--- src/rtl/mem_access_unit_pkg.sv ---
// mem_access_unit_pkg: size/extension codes, FSM encoding and
// the request legality check shared by the load/store path.
package mem_access_unit_pkg;

  localparam logic [1:0] MEM_SZ_WORD = 2'd0;
  localparam logic [1:0] MEM_SZ_HALF = 2'd1;
  localparam logic [1:0] MEM_SZ_BYTE = 2'd2;

  localparam logic MEM_EXT_SIGN = 1'b0;
  localparam logic MEM_EXT_ZERO = 1'b1;

  typedef enum logic [1:0] {
    ST_IDLE = 2'd0,
    ST_WAIT = 2'd1,
    ST_DONE = 2'd2
  } mau_state_t;

  function automatic logic mem_req_bad(
    input logic [1:0] size,
    input logic [1:0] off
  );
    logic bad;
    case (size)
      MEM_SZ_WORD: bad = (off != 2'd0);
      MEM_SZ_HALF: bad = off[0];
      MEM_SZ_BYTE: bad = 1'b0;
      default:     bad = 1'b1;
    endcase
    return bad;
  endfunction

endpackage

--- src/rtl/mem_access_unit_lane.sv ---
// mem_lane_align: combinational byte-lane steering for stores and
// lane extraction plus sign/zero extension for loads.
module mem_lane_align
  import mem_access_unit_pkg::*;
(
  input  logic [1:0]  size,
  input  logic [1:0]  off,
  input  logic        ext,
  input  logic [31:0] st_data,
  output logic [3:0]  st_be,
  output logic [31:0] st_rep,
  input  logic [31:0] ld_raw,
  output logic [31:0] ld_data
);

  logic [15:0] ld_sh;
  logic        sgn;

  assign ld_sh = 16'(ld_raw >> {off, 3'b000});
  assign sgn   = (ext == MEM_EXT_SIGN);

  always_comb begin
    st_be   = 4'b0000;
    st_rep  = st_data;
    ld_data = 32'h0;
    case (size)
      MEM_SZ_WORD: begin
        st_be   = 4'b1111;
        ld_data = ld_raw;
      end
      MEM_SZ_HALF: begin
        st_be   = 4'b0011 << off;
        st_rep  = {2{st_data[15:0]}};
        ld_data = {{16{sgn & ld_sh[15]}}, ld_sh};
      end
      MEM_SZ_BYTE: begin
        st_be   = 4'b0001 << off;
        st_rep  = {4{st_data[7:0]}};
        ld_data = {{24{sgn & ld_sh[7]}}, ld_sh[7:0]};
      end
      default: begin
        st_be   = 4'b0000;
        ld_data = 32'h0;
      end
    endcase
  end

endmodule

--- src/rtl/mem_access_unit.sv ---
// mem_access_unit: handshaked load/store unit with lane steering.
// Define MEM_TIMEOUT_EN to abort stalled accesses after TIMEOUT cycles.
module mem_access_unit
  import mem_access_unit_pkg::*;
#(
  parameter int MEM_AW  = 10,
  parameter int TIMEOUT = 255
) (
  input  logic              clk,
  input  logic              rst,
  input  logic              memRead,
  input  logic              memWrite,
  input  logic [1:0]        memDataSize,
  input  logic              memBitExt,
  input  logic [31:0]       addr,
  input  logic [31:0]       wdata,
  output logic [31:0]       rdata,
  output logic              stall,
  output logic              done,
  output logic              align_err,
  output logic              bus_err,
  output logic              mem_en,
  output logic [3:0]        mem_we,
  output logic [MEM_AW-1:0] mem_addr,
  output logic [31:0]       mem_wdata,
  input  logic [31:0]       mem_rdata,
  input  logic              mem_ready
);

  mau_state_t state_q, state_d;

  logic [1:0]        size_q, size_d;
  logic [1:0]        off_q, off_d;
  logic              ext_q, ext_d;
  logic              rd_q, rd_d;
  logic              mem_en_q, mem_en_d;
  logic [3:0]        mem_we_q, mem_we_d;
  logic [MEM_AW-1:0] mem_addr_q, mem_addr_d;
  logic [31:0]       mem_wdata_q, mem_wdata_d;
  logic [31:0]       rdata_q, rdata_d;
  logic              align_err_q, align_err_d;
  logic              bus_err_q, bus_err_d;

  logic        req, bad, accept, tmo;
  logic [1:0]  lane_size, lane_off;
  logic [3:0]  st_be;
  logic [31:0] st_rep, ld_data;
  logic        unused_bits;

  assign req    = memRead ^ memWrite;
  assign bad    = (memRead & memWrite)
                | (req & mem_req_bad(memDataSize, addr[1:0]));
  assign accept = (state_q == ST_IDLE) & req & ~bad;
  assign unused_bits = ^addr[31:MEM_AW+2];

  // Store lanes come from the live request, load lanes from the latch.
  assign lane_size = (state_q == ST_IDLE) ? memDataSize : size_q;
  assign lane_off  = (state_q == ST_IDLE) ? addr[1:0] : off_q;

  mem_lane_align u_lane (
    .size    (lane_size),
    .off     (lane_off),
    .ext     (ext_q),
    .st_data (wdata),
    .st_be   (st_be),
    .st_rep  (st_rep),
    .ld_raw  (mem_rdata),
    .ld_data (ld_data)
  );

`ifdef MEM_TIMEOUT_EN
  localparam int CW = (TIMEOUT < 256) ? 8 : $clog2(TIMEOUT + 1);
  logic [CW-1:0] cnt_q, cnt_d;

  assign cnt_d = (state_q == ST_WAIT) ? cnt_q + 1'b1 : '0;
  assign tmo   = (state_q == ST_WAIT) & ~mem_ready
               & (cnt_q == CW'(TIMEOUT - 1));

  always_ff @(posedge clk) begin
    if (rst) cnt_q <= '0;
    else     cnt_q <= cnt_d;
  end
`else
  localparam int unused_timeout = TIMEOUT;
  assign tmo = 1'b0;
`endif

  always_ff @(posedge clk) begin
    if (rst) begin
      state_q     <= ST_IDLE;
      size_q      <= '0;
      off_q       <= '0;
      ext_q       <= 1'b0;
      rd_q        <= 1'b0;
      mem_en_q    <= 1'b0;
      mem_we_q    <= '0;
      mem_addr_q  <= '0;
      mem_wdata_q <= '0;
      rdata_q     <= '0;
      align_err_q <= 1'b0;
      bus_err_q   <= 1'b0;
    end else begin
      state_q     <= state_d;
      size_q      <= size_d;
      off_q       <= off_d;
      ext_q       <= ext_d;
      rd_q        <= rd_d;
      mem_en_q    <= mem_en_d;
      mem_we_q    <= mem_we_d;
      mem_addr_q  <= mem_addr_d;
      mem_wdata_q <= mem_wdata_d;
      rdata_q     <= rdata_d;
      align_err_q <= align_err_d;
      bus_err_q   <= bus_err_d;
    end
  end

  always_comb begin
    state_d = state_q;
    case (state_q)
      ST_IDLE: if (accept) state_d = ST_WAIT;
      ST_WAIT: if (mem_ready | tmo) state_d = ST_DONE;
      ST_DONE: state_d = ST_IDLE;
      default: state_d = ST_IDLE;
    endcase
  end

  always_comb begin
    size_d      = size_q;
    off_d       = off_q;
    ext_d       = ext_q;
    rd_d        = rd_q;
    mem_en_d    = mem_en_q;
    mem_we_d    = mem_we_q;
    mem_addr_d  = mem_addr_q;
    mem_wdata_d = mem_wdata_q;
    rdata_d     = rdata_q;
    align_err_d = 1'b0;
    bus_err_d   = 1'b0;
    case (state_q)
      ST_IDLE: begin
        align_err_d = bad;
        if (accept) begin
          size_d      = memDataSize;
          off_d       = addr[1:0];
          ext_d       = memBitExt;
          rd_d        = memRead;
          mem_en_d    = 1'b1;
          mem_addr_d  = addr[MEM_AW+1:2];
          mem_we_d    = memWrite ? st_be : 4'b0000;
          mem_wdata_d = st_rep;
        end
      end
      ST_WAIT: begin
        if (mem_ready) begin
          mem_en_d = 1'b0;
          mem_we_d = 4'b0000;
          if (rd_q) rdata_d = ld_data;
        end else if (tmo) begin
          mem_en_d  = 1'b0;
          mem_we_d  = 4'b0000;
          bus_err_d = 1'b1;
          rdata_d   = 32'h0;
        end
      end
      default: ;
    endcase
  end

  assign stall     = accept | (state_q == ST_WAIT);
  assign done      = (state_q == ST_DONE);
  assign rdata     = rdata_q;
  assign align_err = align_err_q;
  assign bus_err   = bus_err_q;
  assign mem_en    = mem_en_q;
  assign mem_we    = mem_we_q;
  assign mem_addr  = mem_addr_q;
  assign mem_wdata = mem_wdata_q;

endmodule
--- config.mk ---
export PLATFORM = asap7
export DESIGN_NAME = mem_access_unit
export DESIGN_NICKNAME = d
export VERILOG_FILES = /design/src/rtl/mem_access_unit_pkg.sv /design/src/rtl/mem_access_unit_lane.sv /design/src/rtl/mem_access_unit.sv
export SDC_FILE = /design/constraint.sdc
export NUM_CORES = 1
export LEC_CHECK = 0
export BUFFER_PORTS_ARGS = -buffer_cell BUFx2_ASAP7_75t_R
export CAP_MARGIN = 20
export CORE_ASPECT_RATIO = 1.75
export CORE_UTILIZATION = 52
export CORNER = TC
export DETAILED_ROUTE_END_ITERATION = 6
export PLACE_DENSITY = 0.87
export SYNTH_ARGS = -nofsm -noshare
export SYNTH_HDL_FRONTEND = slang
export SYNTH_SLANG_ARGS = --single-unit
--- constraint.sdc ---
# times in ps, capacitances in fF
create_clock -name clk -period 375 [get_ports clk]
set_input_delay 0 -clock clk [delete_from_list [all_inputs] [get_ports clk]]
set_output_delay 0 -clock clk [all_outputs]
set_load 5 [all_outputs]
==> results.yml, run 1 <==
sta:
  skew_ps: 3.814
  max_freq_mhz: 2723
  setup_violations: 0
  tightest_slew_ps: 252.3
  slew-limit-headroom: 0.2115
  hold_viol: 0
  maxSlewViolCount: 0
  min_period_ps: 367.3
  period_share: 0.9794
  rsz0062_at_grt: "false"
  worst_slack_ps: 7.712
  setup_tns_ps: 0
yosys:
  syn-num-nets: 679
  netlist_instances: 575
  yosysWarnings: 1
  yosys.area.top_type: "DFFHQNx1"
  synth_ff_type: "DFFHQNx1"
  synth-async-reset-ratio: 0
  synthTopCellsByArea: "DFFHQNx1 37%, OA211x2 13%, AND3x1 6.1%, INVx1 5.7%, NAND2x1 5.6%"
  yosysUniqueCellTypes: 31
  syn_area_per_cell_sq_um: 0.1214
  synth_top_cell_area_share: 0.3675
  synth_area_sq_um: 69.82
  ys_ff_latch: 88
  ys_seq_area_frac: 0.3675
global_routing:
  grt_max_degree: 87
  grt-busiest-layer: "M3"
  grtUsageTotal: 0.1308
  grtUsagem3: 0.3075
  gr-total-overflow: 0
  grt_pass1_wl_mm: 3.105
  grt_pass1_vias: 6563
  grt_use_m2: 0.2365
  use_m4: 0.03665
critical_path:
  crit_family: "compound AO/OA/AOI/OAI gates"
  critPathBufInv: 2
  slowest_stage: "DFFHQNx2"
  worstPathRequired_ps: 439
  crit_top_cell: "OA211x2"
  crit_fanout: 37
  worst_setup_path_start_kind: "flip-flop"
  r2r_slack_ps: 8
  slowest_delay_ps: 84
  r2r_start: "state_q[1]"
  cp_data_arrival_time_ps: 431
  r2r-end: "mem_addr[9]"
  end_kind: "flip-flop"
  crit_chain: "AND2x6 -> OA21x2 -> OA211x2 -> BUFx6f -> OR2x2 -> OA211x2 -> BUFx2"
  path_class: "reg -> reg"
  path_depth: 7
  rr_worst_depth: 7
cells_and_area:
  fillers: 604
  nNetsFinal: 966
  diodes: 0
  areaGrowthSynthToFinish_pct: 36.75
  drive_gt1_frac: 0.5882
clock_tree:
  cts_sinks: 88
  path_clk_slew_ps: 26
  numCtsBuffers: 9
  clkLatencyLatePin_ps: 65
  cts_root_buf: "BUFx4"
  cts_buffer_depth: 2
  cts_tree: "built"
  cts_max_level: 3
  post-cts-setup-buffers: 0
placed_design:
  dp_hpwl_mm: 1.361
  port_buffers: 165
  dpl_worst_slack_ps: 19.23
  gp_congestion: 0.5917
min_path:
  hold_class: "in -> reg"
  min_path_cells: 4
  worstHoldStart: "wdata[19]"
  min_to: "mem_wdata[19]"
power:
  report.power.total_mw: 0.7969
  max-vdd-ir-drop_uv: 3496
  power.density_mw_per_mm2: 8346
  p_leak_nw: 88.45
floorplan:
  core_sq_um: 131.5
  row_count: 56
  die_x_microns: 10.76
  die-area_sq_um: 186.4
  io_pins: 187
  initial_core_util: 0.5312
  fp.dieH_microns: 17.33
route:
  ant_nets: 0
  drt_iter0_drc: 288
  wl_mm: 2.019
  vias_per_cell: 6.924
  firstDrtPassIters: 4
  route.detailed.drc: 0
  via_count: 6779
  routedWlPerCell_microns: 2.062
run:
  drv_cap: 0
outcome:
  status: "finished clean"
==> worst reg2reg max path, stage delays in order (launching register included) <==
cell      delay [ps]
DFFHQNx2          84
AND2x6            49
OA21x2            29
OA211x2           61
BUFx6f            43
OR2x2             44
OA211x2           35
BUFx2             22
==> metal layers <==
layer,up-vias,share of wire,wire [microns]
M6,0,0,0
M3,644,0.55,1116
M4,130,0.11,225
M2,3420,0.28,567
M1,2585,-,-
M5,0,0.054,109
M7,-,0,0
==> cells in the final DEF, fill, tap and decap left out, types with 7 or more instances in the layout <==
| cell type | n |
|---|---|
| AO32x1 | 9 |
| AND3x1 | 49 |
| BUFx4 | 9 |
| OR4x1 | 8 |
| DFFHQNx1 | 87 |
| OR3x1 | 7 |
| INVx1 | 90 |
| AO222x2 | 15 |
| AO21x1 | 36 |
| AND2x2 | 25 |
| OA21x2 | 9 |
| BUFx2 | 313 |
| OA211x2 | 78 |
| OR2x2 | 36 |
| AO221x1 | 15 |
| NAND2x1 | 45 |
==> how the worst max path moves through the flow <==
stage	startpoint	to	slack (ps)
2_1_floorplan	state_q[0]	rdata[30]	52
3_3_place_gp	state_q[1]	rdata[12]	23
3_5_place_dp	state_q[1]	rdata[10]	19
4_1_cts	state_q[1]	mem_addr[5]	3
5_1_grt	state_q[0]	mem_addr[9]	1
6_report	state_q[1]	mem_addr[9]	8
==> cell families after synthesis <==
family	synth area share
simple gates	0.2299
compound gates	0.2859
buf+inv	0.1096
flops	0.3675
xor+xnor	0.004594
fa+ha+maj	0.001879
other cells	0.0006264
==> sequential cells by signal, indices dropped and copies added, names as in the netlist <==
name / count
align_err: 1
rdata: 32
mem_addr: 10
size_q: 2
mem_we: 4
mem_en: 1
state_q: 2
ext_q: 1
off_q: 2
rd_q: 1
mem_wdata: 32
==> report_power, final <==
group | total [mW] | switching, mW | leakage [nW] | internal, mW
clock | 0.208 | 0.0992 | 2.98 | 0.109
sequential | 0.316 | 0.00935 | 19.7 | 0.306
combinational | 0.273 | 0.140 | 65.8 | 0.133
total | 0.797 | 0.249 | 88.5 | 0.548
==> synthesized netlist by cell type (all sizes together) (2+ instances only) <==
| library cell | instances |
|---|---|
| AND2 | 26 |
| AND3 | 49 |
| AO21 | 36 |
| AO221 | 15 |
| AO222 | 15 |
| AO32 | 9 |
| AOI21 | 2 |
| BUF | 45 |
| DFFHQN | 88 |
| INV | 91 |
| NAND2 | 48 |
| NOR2 | 3 |
| OA21 | 9 |
| OA211 | 78 |
| OR2 | 36 |
| OR3 | 7 |
| OR4 | 8 |
| XOR2 | 2 |
==> layout make-up <==
cell class / instances / area [sq um] / share of cell area
tie: 1 / 0.04374 / 0.0004581
clock buffer: 14 / 2.056 / 0.02153
tap: 112 / 3.266 / 0.03420
sequential: 88 / 25.68 / 0.2689
inverter: 91 / 3.995 / 0.04184
multi-input combinational: 350 / 36.49 / 0.3822
timing repair buffer: 321 / 23.78 / 0.2490
clock inverter: 2 / 0.1750 / 0.001832
==> through the flow <==
| stage | cells | hold slack, ps | area (sq um) | utilization |
|---|---|---|---|---|
| 2_1_floorplan | 575 | -4.307 | 69.82 | - |
| 6_report | 979 | 1.841 | 95.48 | 0.7264 |
| 3_3_place_gp | 817 | 22.35 | 82.57 | 0.6281 |
| 3_5_place_dp | 817 | 21.90 | 82.57 | 0.6281 |
| 4_1_cts | 978 | 0.1833 | 95.37 | 0.7255 |
| 5_1_grt | 979 | 0.2506 | 95.48 | 0.7264 |
==> repair_timing <==
| action | CTS | global route |
|---|---|---|
| setup endpoints to repair | 0 | 8 |
| hold buffers | 145 | 1 |
| endpoints found under the hold margin | 83 | 1 |
| resized for setup | 0 | 2 |
Power figures use the tool's default switching activity.
==> inputs of run 2 (changes only) <==
- ABC_AREA: not set -> 1
- CORE_ASPECT_RATIO: 1.75 -> not set
- CORE_UTILIZATION: 52 -> 53
- PLACE_DENSITY: 0.87 -> 0.88
==> run 2 against run 1 <==
  * The flow now finishes with violations (hold timing)
  * Worst hold slack lost 2.5 ps
  * Count of clock-buffer cells in the layout shrank 2
  * Die area grew 4.1%
  * Critical path type unchanged
==> results.yml, run 2 <==
outcome:
  status: "complete, but fails checks"
  violations: "hold timing"
placed_design:
  gp_congestion: 0.5770
  port_buffers: 165
  dp_hpwl_mm: 1.322
  post-place-cells: 875
power:
  power.density_mw_per_mm2: 7774
  report.power.total_mw: 0.8407
  max-vdd-ir-drop_uv: 3258
  p_leak_nw: 96.41
floorplan:
  fp.dieH_microns: 13.93
  die_x_microns: 13.93
  initial_core_util: 0.5469
  io_pins: 187
  core_sq_um: 137.9
  row_count: 43
  die-area_sq_um: 194.0
yosys:
  ys_ff_latch: 88
  yosys.area.top_type: "DFFHQNx1"
  synthTopCellsByArea: "DFFHQNx1 34%, AOI21x1 18%, OAI21x1 8.0%, INVx1 7.5%, AO21x1 7.3%"
  ys_seq_area_frac: 0.3402
  syn_area_per_cell_sq_um: 0.1170
  synth_top_cell_area_share: 0.3402
  synth_ff_type: "DFFHQNx1"
  synthTopCellsByCount: "129 x INVx1, 118 x AOI21x1, 88 x DFFHQNx1"
  synth-async-reset-ratio: 0
  synth.most_common_cell: "INVx1"
  netlist_instances: 645
  yosysWarnings: 1
  synth_area_sq_um: 75.44
  yosysUniqueCellTypes: 22
  syn-num-nets: 749
global_routing:
  gr-total-overflow: 0
  grt_pass1_vias: 6988
  grt_pass1_wl_mm: 3.312
  grtUsageTotal: 0.1326
  grt_max_degree: 73
sta:
  rsz0062_at_grt: "false"
  hold_viol: 2
  setup_tns_ps: 0
  max_freq_mhz: 2744
  period_share: 0.9719
  min_period_ps: 364.5
  tightest_slew_ps: 208.2
  maxSlewViolCount: 0
  skew_ps: 5.046
  slew-limit-headroom: 0.3494
  hold_ws_ps: -0.7049
  setup_violations: 0
clock_tree:
  clkLatencyLatePin_ps: 66
  cts_buffer_depth: 2
  numCtsBuffers: 9
  cts_max_level: 3
  cts_tree: "built"
  cts_root_buf: "BUFx4"
  cts_sinks: 88
  path_clk_slew_ps: 31
critical_path:
  end_kind: "flip-flop"
  cp_data_arrival_time_ps: 422
  r2r-end: "mem_wdata[21]"
  worstPathRequired_ps: 432
  r2r_start: "state_q[0]"
  worst_setup_path_start_kind: "flip-flop"
  crit_fanout: 16
  rr_worst_depth: 8
  r2r_slack_ps: 11
  path_class: "reg -> reg"
route:
  route.m4.wl_microns: 274
  routedWlPerCell_microns: 2.032
  m2_length_microns: 686
  route.detailed.drc: 0
  drt_iter0_drc: 98
  wl_m3_mm: 1.225
  firstDrtPassIters: 4
  via_count: 7514
  wl_mm: 2.288
  vias_per_cell: 6.673
  ant_nets: 0
cells_and_area:
  drive_gt1_frac: 0.4615
  regArea_sq_um: 25.68
  areaGrowthSynthToFinish_pct: 43.35
  final_common_cell: "BUFx2"
  final_cells: 1126
  diodes: 0
  fillers: 546
  layout_common_cells: "397 x BUFx2, 129 x INVx1, 118 x AOI21x1"
  multi_input_area_sq_um: 40.77
  nNetsFinal: 1139
run:
  drv_cap: 0
min_path:
  min_path_cells: 6
  worstHoldStart: "mem_rdata[19]"
  min_to: "rdata[3]"
  hold_class: "in -> reg"
-- run 2: cell count changes in the layout (fill, tap and decap cells not counted), sizes merged, moves of 27 or more --
| cell | before | now |
|---|---|---|
| AOI21 | 2 | 118 |
| BUF | 335 | 430 |
| OA211 | 78 | 0 |
| OAI21 | 0 | 52 |
| INV | 93 | 137 |
| NOR2 | 3 | 47 |
| AND3 | 49 | 13 |
| OR2 | 36 | 1 |
| AO21 | 36 | 63 |
-- run 2: report_power, final --
group / total (mW) / switching, mW / internal (mW)
registers: 0.320 / 0.0141 / 0.306
logic: 0.306 / 0.184 / 0.122
clock network: 0.214 / 0.107 / 0.107
-- run 2: cells by family after synthesis --
family | synth area share
buffers and inverters | 0.1189
flip-flops | 0.3402
other | 0.0005798
AO/OA/AOI/OAI | 0.4084
AND/OR/NAND/NOR | 0.1320
-- run 2: worst max-delay path, stage by stage, from the launching register on --
cell      delay (ps)
DFFHQNx1          82
AND2x2            39
AOI21x1           28
NAND2x1           79
AND3x1            46
OAI21x1           13
BUFx2             24
AOI21x1           12
BUFx2             26
-- run 2: how the worst max path moves through the flow --
stage	start	end	slack, ps
after detailed placement	state_q[1]	rdata[1]	28
after floorplan	state_q[1]	rdata[21]	52
final	state_q[0]	mem_wdata[21]	11
after CTS	state_q[1]	rdata[1]	10
after global placement	state_q[1]	rdata[0]	37
after global routing	state_q[0]	rdata[1]	0.03
-- run 2: layout make-up --
| type | instances | share of cell area |
|---|---|---|
| multi-input combinational | 384 | 0.3770 |
| clock buffer | 12 | 0.01766 |
| tap | 86 | 0.02319 |
| tie | 1 | 0.0004045 |
| sequential | 88 | 0.2374 |
| clock inverter | 4 | 0.003236 |
| inverter | 133 | 0.05433 |
| timing repair buffer | 418 | 0.2868 |
-- run 2: per-layer routing --
metal,share of wire,global-route usage,vias to the layer above
M7,0,0,-
M6,0,0,0
M5,0.044,0.04110,0
M4,0.12,0.04452,106
M3,0.54,0.2945,657
M2,0.30,0.2603,3895
M1,-,-,2856
-- run 2: what timing repair did --
action                                  CTS  global route
endpoints found under the setup margin    0            12
endpoints found under the hold margin    87            42
hold buffers                            179            53
setup buffers                             0             2
resized for setup                         0             1
-- run 2: through the flow --
step	instance area, sq um	setup WS (ps)	util
3_3_place_gp	88.63	37.37	0.6426
5_1_grt	108.1	0.03206	0.7840
3_5_place_dp	88.63	27.98	0.6426
4_1_cts	103.9	9.733	0.7536
6_report	108.1	10.54	0.7840
2_1_floorplan	75.44	52.20	-
==> inputs of run 3 (changes only) <==
- CORE_ASPECT_RATIO: not set -> 2
- PLACE_DENSITY: 0.88 -> not set
- PLACE_DENSITY_LB_ADDON: not set -> 0.05
==> run 3 against run 2 <==
  * The run now ends clean
  * Critical path type unchanged
  * Largest power group unchanged
  * Worst hold slack better by 1.2 ps
  * Die area up 1.5%
  * Clock skew down 0.22 ps
  * Utilization about the same
  * Setup slack better by 7.8 ps
  * Cell count up 4.4%
  * Via count down 6.9%
  * Sequential share of layout area down 0.39 points
  * Design area up 1.6%
  * Register-to-register slack better by 8 ps
  * Maximum frequency up 2.2%
  * Sequential power about the same
==> results.yml, run 3 (synthesis gave the netlist of run 2 again) <==
clock_tree:
  path_clk_slew_ps: 27
  numCtsBuffers: 9
  cts_tree: "built"
  cts_sinks: 88
  cts_buffer_depth: 2
  clkLatencyLatePin_ps: 66
  cts_max_level: 3
  cts_root_buf: "BUFx4"
cells_and_area:
  nNetsFinal: 1150
  final_common_cell: "BUFx2"
  diodes: 0
  drive_gt1_frac: 0.4662
  final_cell_area_sq_um: 109.9
  fillers: 718
  areaGrowthSynthToFinish_pct: 45.63
  layout_common_cells: "406 x BUFx2, 129 x INVx1, 118 x AOI21x1"
placed_design:
  dp_hpwl_mm: 1.294
  gp_congestion: 0.5383
  port_buffers: 165
  post_dp_cell_area_sq_um: 89.97
route:
  wl_mm: 1.917
  routedWlPerCell_microns: 1.631
  vias_per_cell: 5.955
  m2_length_microns: 696
  via_count: 6997
  wl_m3_microns: 942
  route.m4.wl_microns: 168
  drt_iter0_drc: 117
  firstDrtPassIters: 3
  ant_nets: 0
  route.detailed.drc: 0
power:
  p_leak_nw: 97.51
  switching_share: 0.3612
  report.power.total_mw: 0.8131
  power.internal_mw: 0.5193
  p_comb_frac: 0.374
  share_clk_of_total_power: 0.233
  max-vdd-ir-drop_uv: 3059
  power.density_mw_per_mm2: 7401
  pwr-share-seq: 0.393
  p_sw_mw: 0.2937
sta:
  min_period_ps: 356.7
  slew-limit-headroom: 0.5050
  tightest_slew_ps: 158.4
  setup_tns_ps: 0
  setup_violations: 0
  period_share: 0.9512
  rsz0062_at_grt: "false"
  max_freq_mhz: 2803
  skew_ps: 4.823
  maxSlewViolCount: 0
  hold_ws_ps: 0.4474
  hold_viol: 0
critical_path:
  worst_setup_path_start_kind: "flip-flop"
  worstPathRequired_ps: 430
  critPathBufInv: 3
  crit_top_cell: "AOI21x1"
  crit_chain: "AND2x2 -> AOI21x1 -> NAND2x1 -> BUFx3 -> AOI21x1 -> BUFx2 -> AOI21x1 -> BUFx2"
  slowest_stage: "NAND2x1"
  slowest_delay_ps: 84
  cp_data_arrival_time_ps: 412
  path_class: "reg -> reg"
  end_kind: "flip-flop"
  crit_family: "simple AND/OR/NAND/NOR gates"
  crit_fanout: 16
global_routing:
  grt_max_degree: 43
  grtUsageTotal: 0.1183
  grt_pass1_wl_mm: 3.070
  gr-total-overflow: 0
  grt_pass1_vias: 6687
floorplan:
  fp.dieH_microns: 18.87
  initial_core_util: 0.5384
  die-area_sq_um: 196.9
  io_pins: 187
  row_count: 62
  die_x_microns: 10.44
  core_sq_um: 140.1
min_path:
  hold_class: "in -> reg"
outcome:
  status: "finished clean"
run:
  drv_cap: 0
-- run 3: changes by cell type in the layout (fill, tap and decap cells not counted), sizes merged --
cell  previous run  this run
BUF            430       440
INV            137       138
-- run 3: final cells by class --
cell class / count / area (sq um) / area share
Multi-Input combinational cell: 384 / 40.77 / 0.3711
Timing Repair Buffer: 429 / 31.90 / 0.2904
Sequential cell: 88 / 25.66 / 0.2336
Inverter: 133 / 5.890 / 0.05362
Tap cell: 124 / 3.616 / 0.03291
Clock buffer: 11 / 1.560 / 0.01420
Clock inverter: 5 / 0.4228 / 0.003849
Tie cell: 1 / 0.04374 / 0.0003981
-- run 3: path summary, 6_finish.rpt --
check	depth (start not counted)	to	startpoint	slack, ps
worst min register to register	1	mem_addr[1]	mem_addr[1]	52
worst min-delay path	5	rdata[23]	mem_rdata[23]	0.4
worst max register to register	8	mem_wdata[12]	state_q[0]	18
worst max-delay path	8	mem_wdata[12]	state_q[0]	18
-- run 3: worst reg2reg max path: stages, from the launching register on --
cell and delay [ps]:
DFFHQNx1 75, AND2x2 37, AOI21x1 30, NAND2x1 84
BUFx3 54, AOI21x1 13, BUFx2 22, AOI21x1 11
BUFx2 20
-- run 3: per-layer routing --
layer	vias to the layer above	part of all wire	track usage
M2	3591	0.36	0.2642
M4	106	0.088	0.03051
M7	-	0	0
M5	0	0.057	0.04896
M3	422	0.49	0.2346
M1	2878	-	-
M6	0	0	0
-- run 3: what timing repair did --
action,in CTS,in global routing
setup buffers,0,3
endpoints found under the setup margin,0,10
resized for setup,0,1
endpoints found under the hold margin,86,35
hold buffers,188,53
-- run 3: metrics by stage --
step                        util  worst slack [ps]  cells
final                     0.7841             18.30   1175
after global routing      0.7841             6.017   1175
after CTS                 0.7541             4.016   1119
after detailed placement  0.6421             18.81    915
after global placement    0.6421             26.74    915
after floorplan                -             52.20    645
-- run 3: power groups by stage --
stage	sequential (mW)	clock [mW]	combinational, mW
finish	0.319	0.190	0.304
global route	0.320	0.199	0.318
CTS	0.319	0.192	0.290
detailed placement	0.331	0	0.248
global placement	0.331	0	0.247
floorplan	0.329	0	0.192
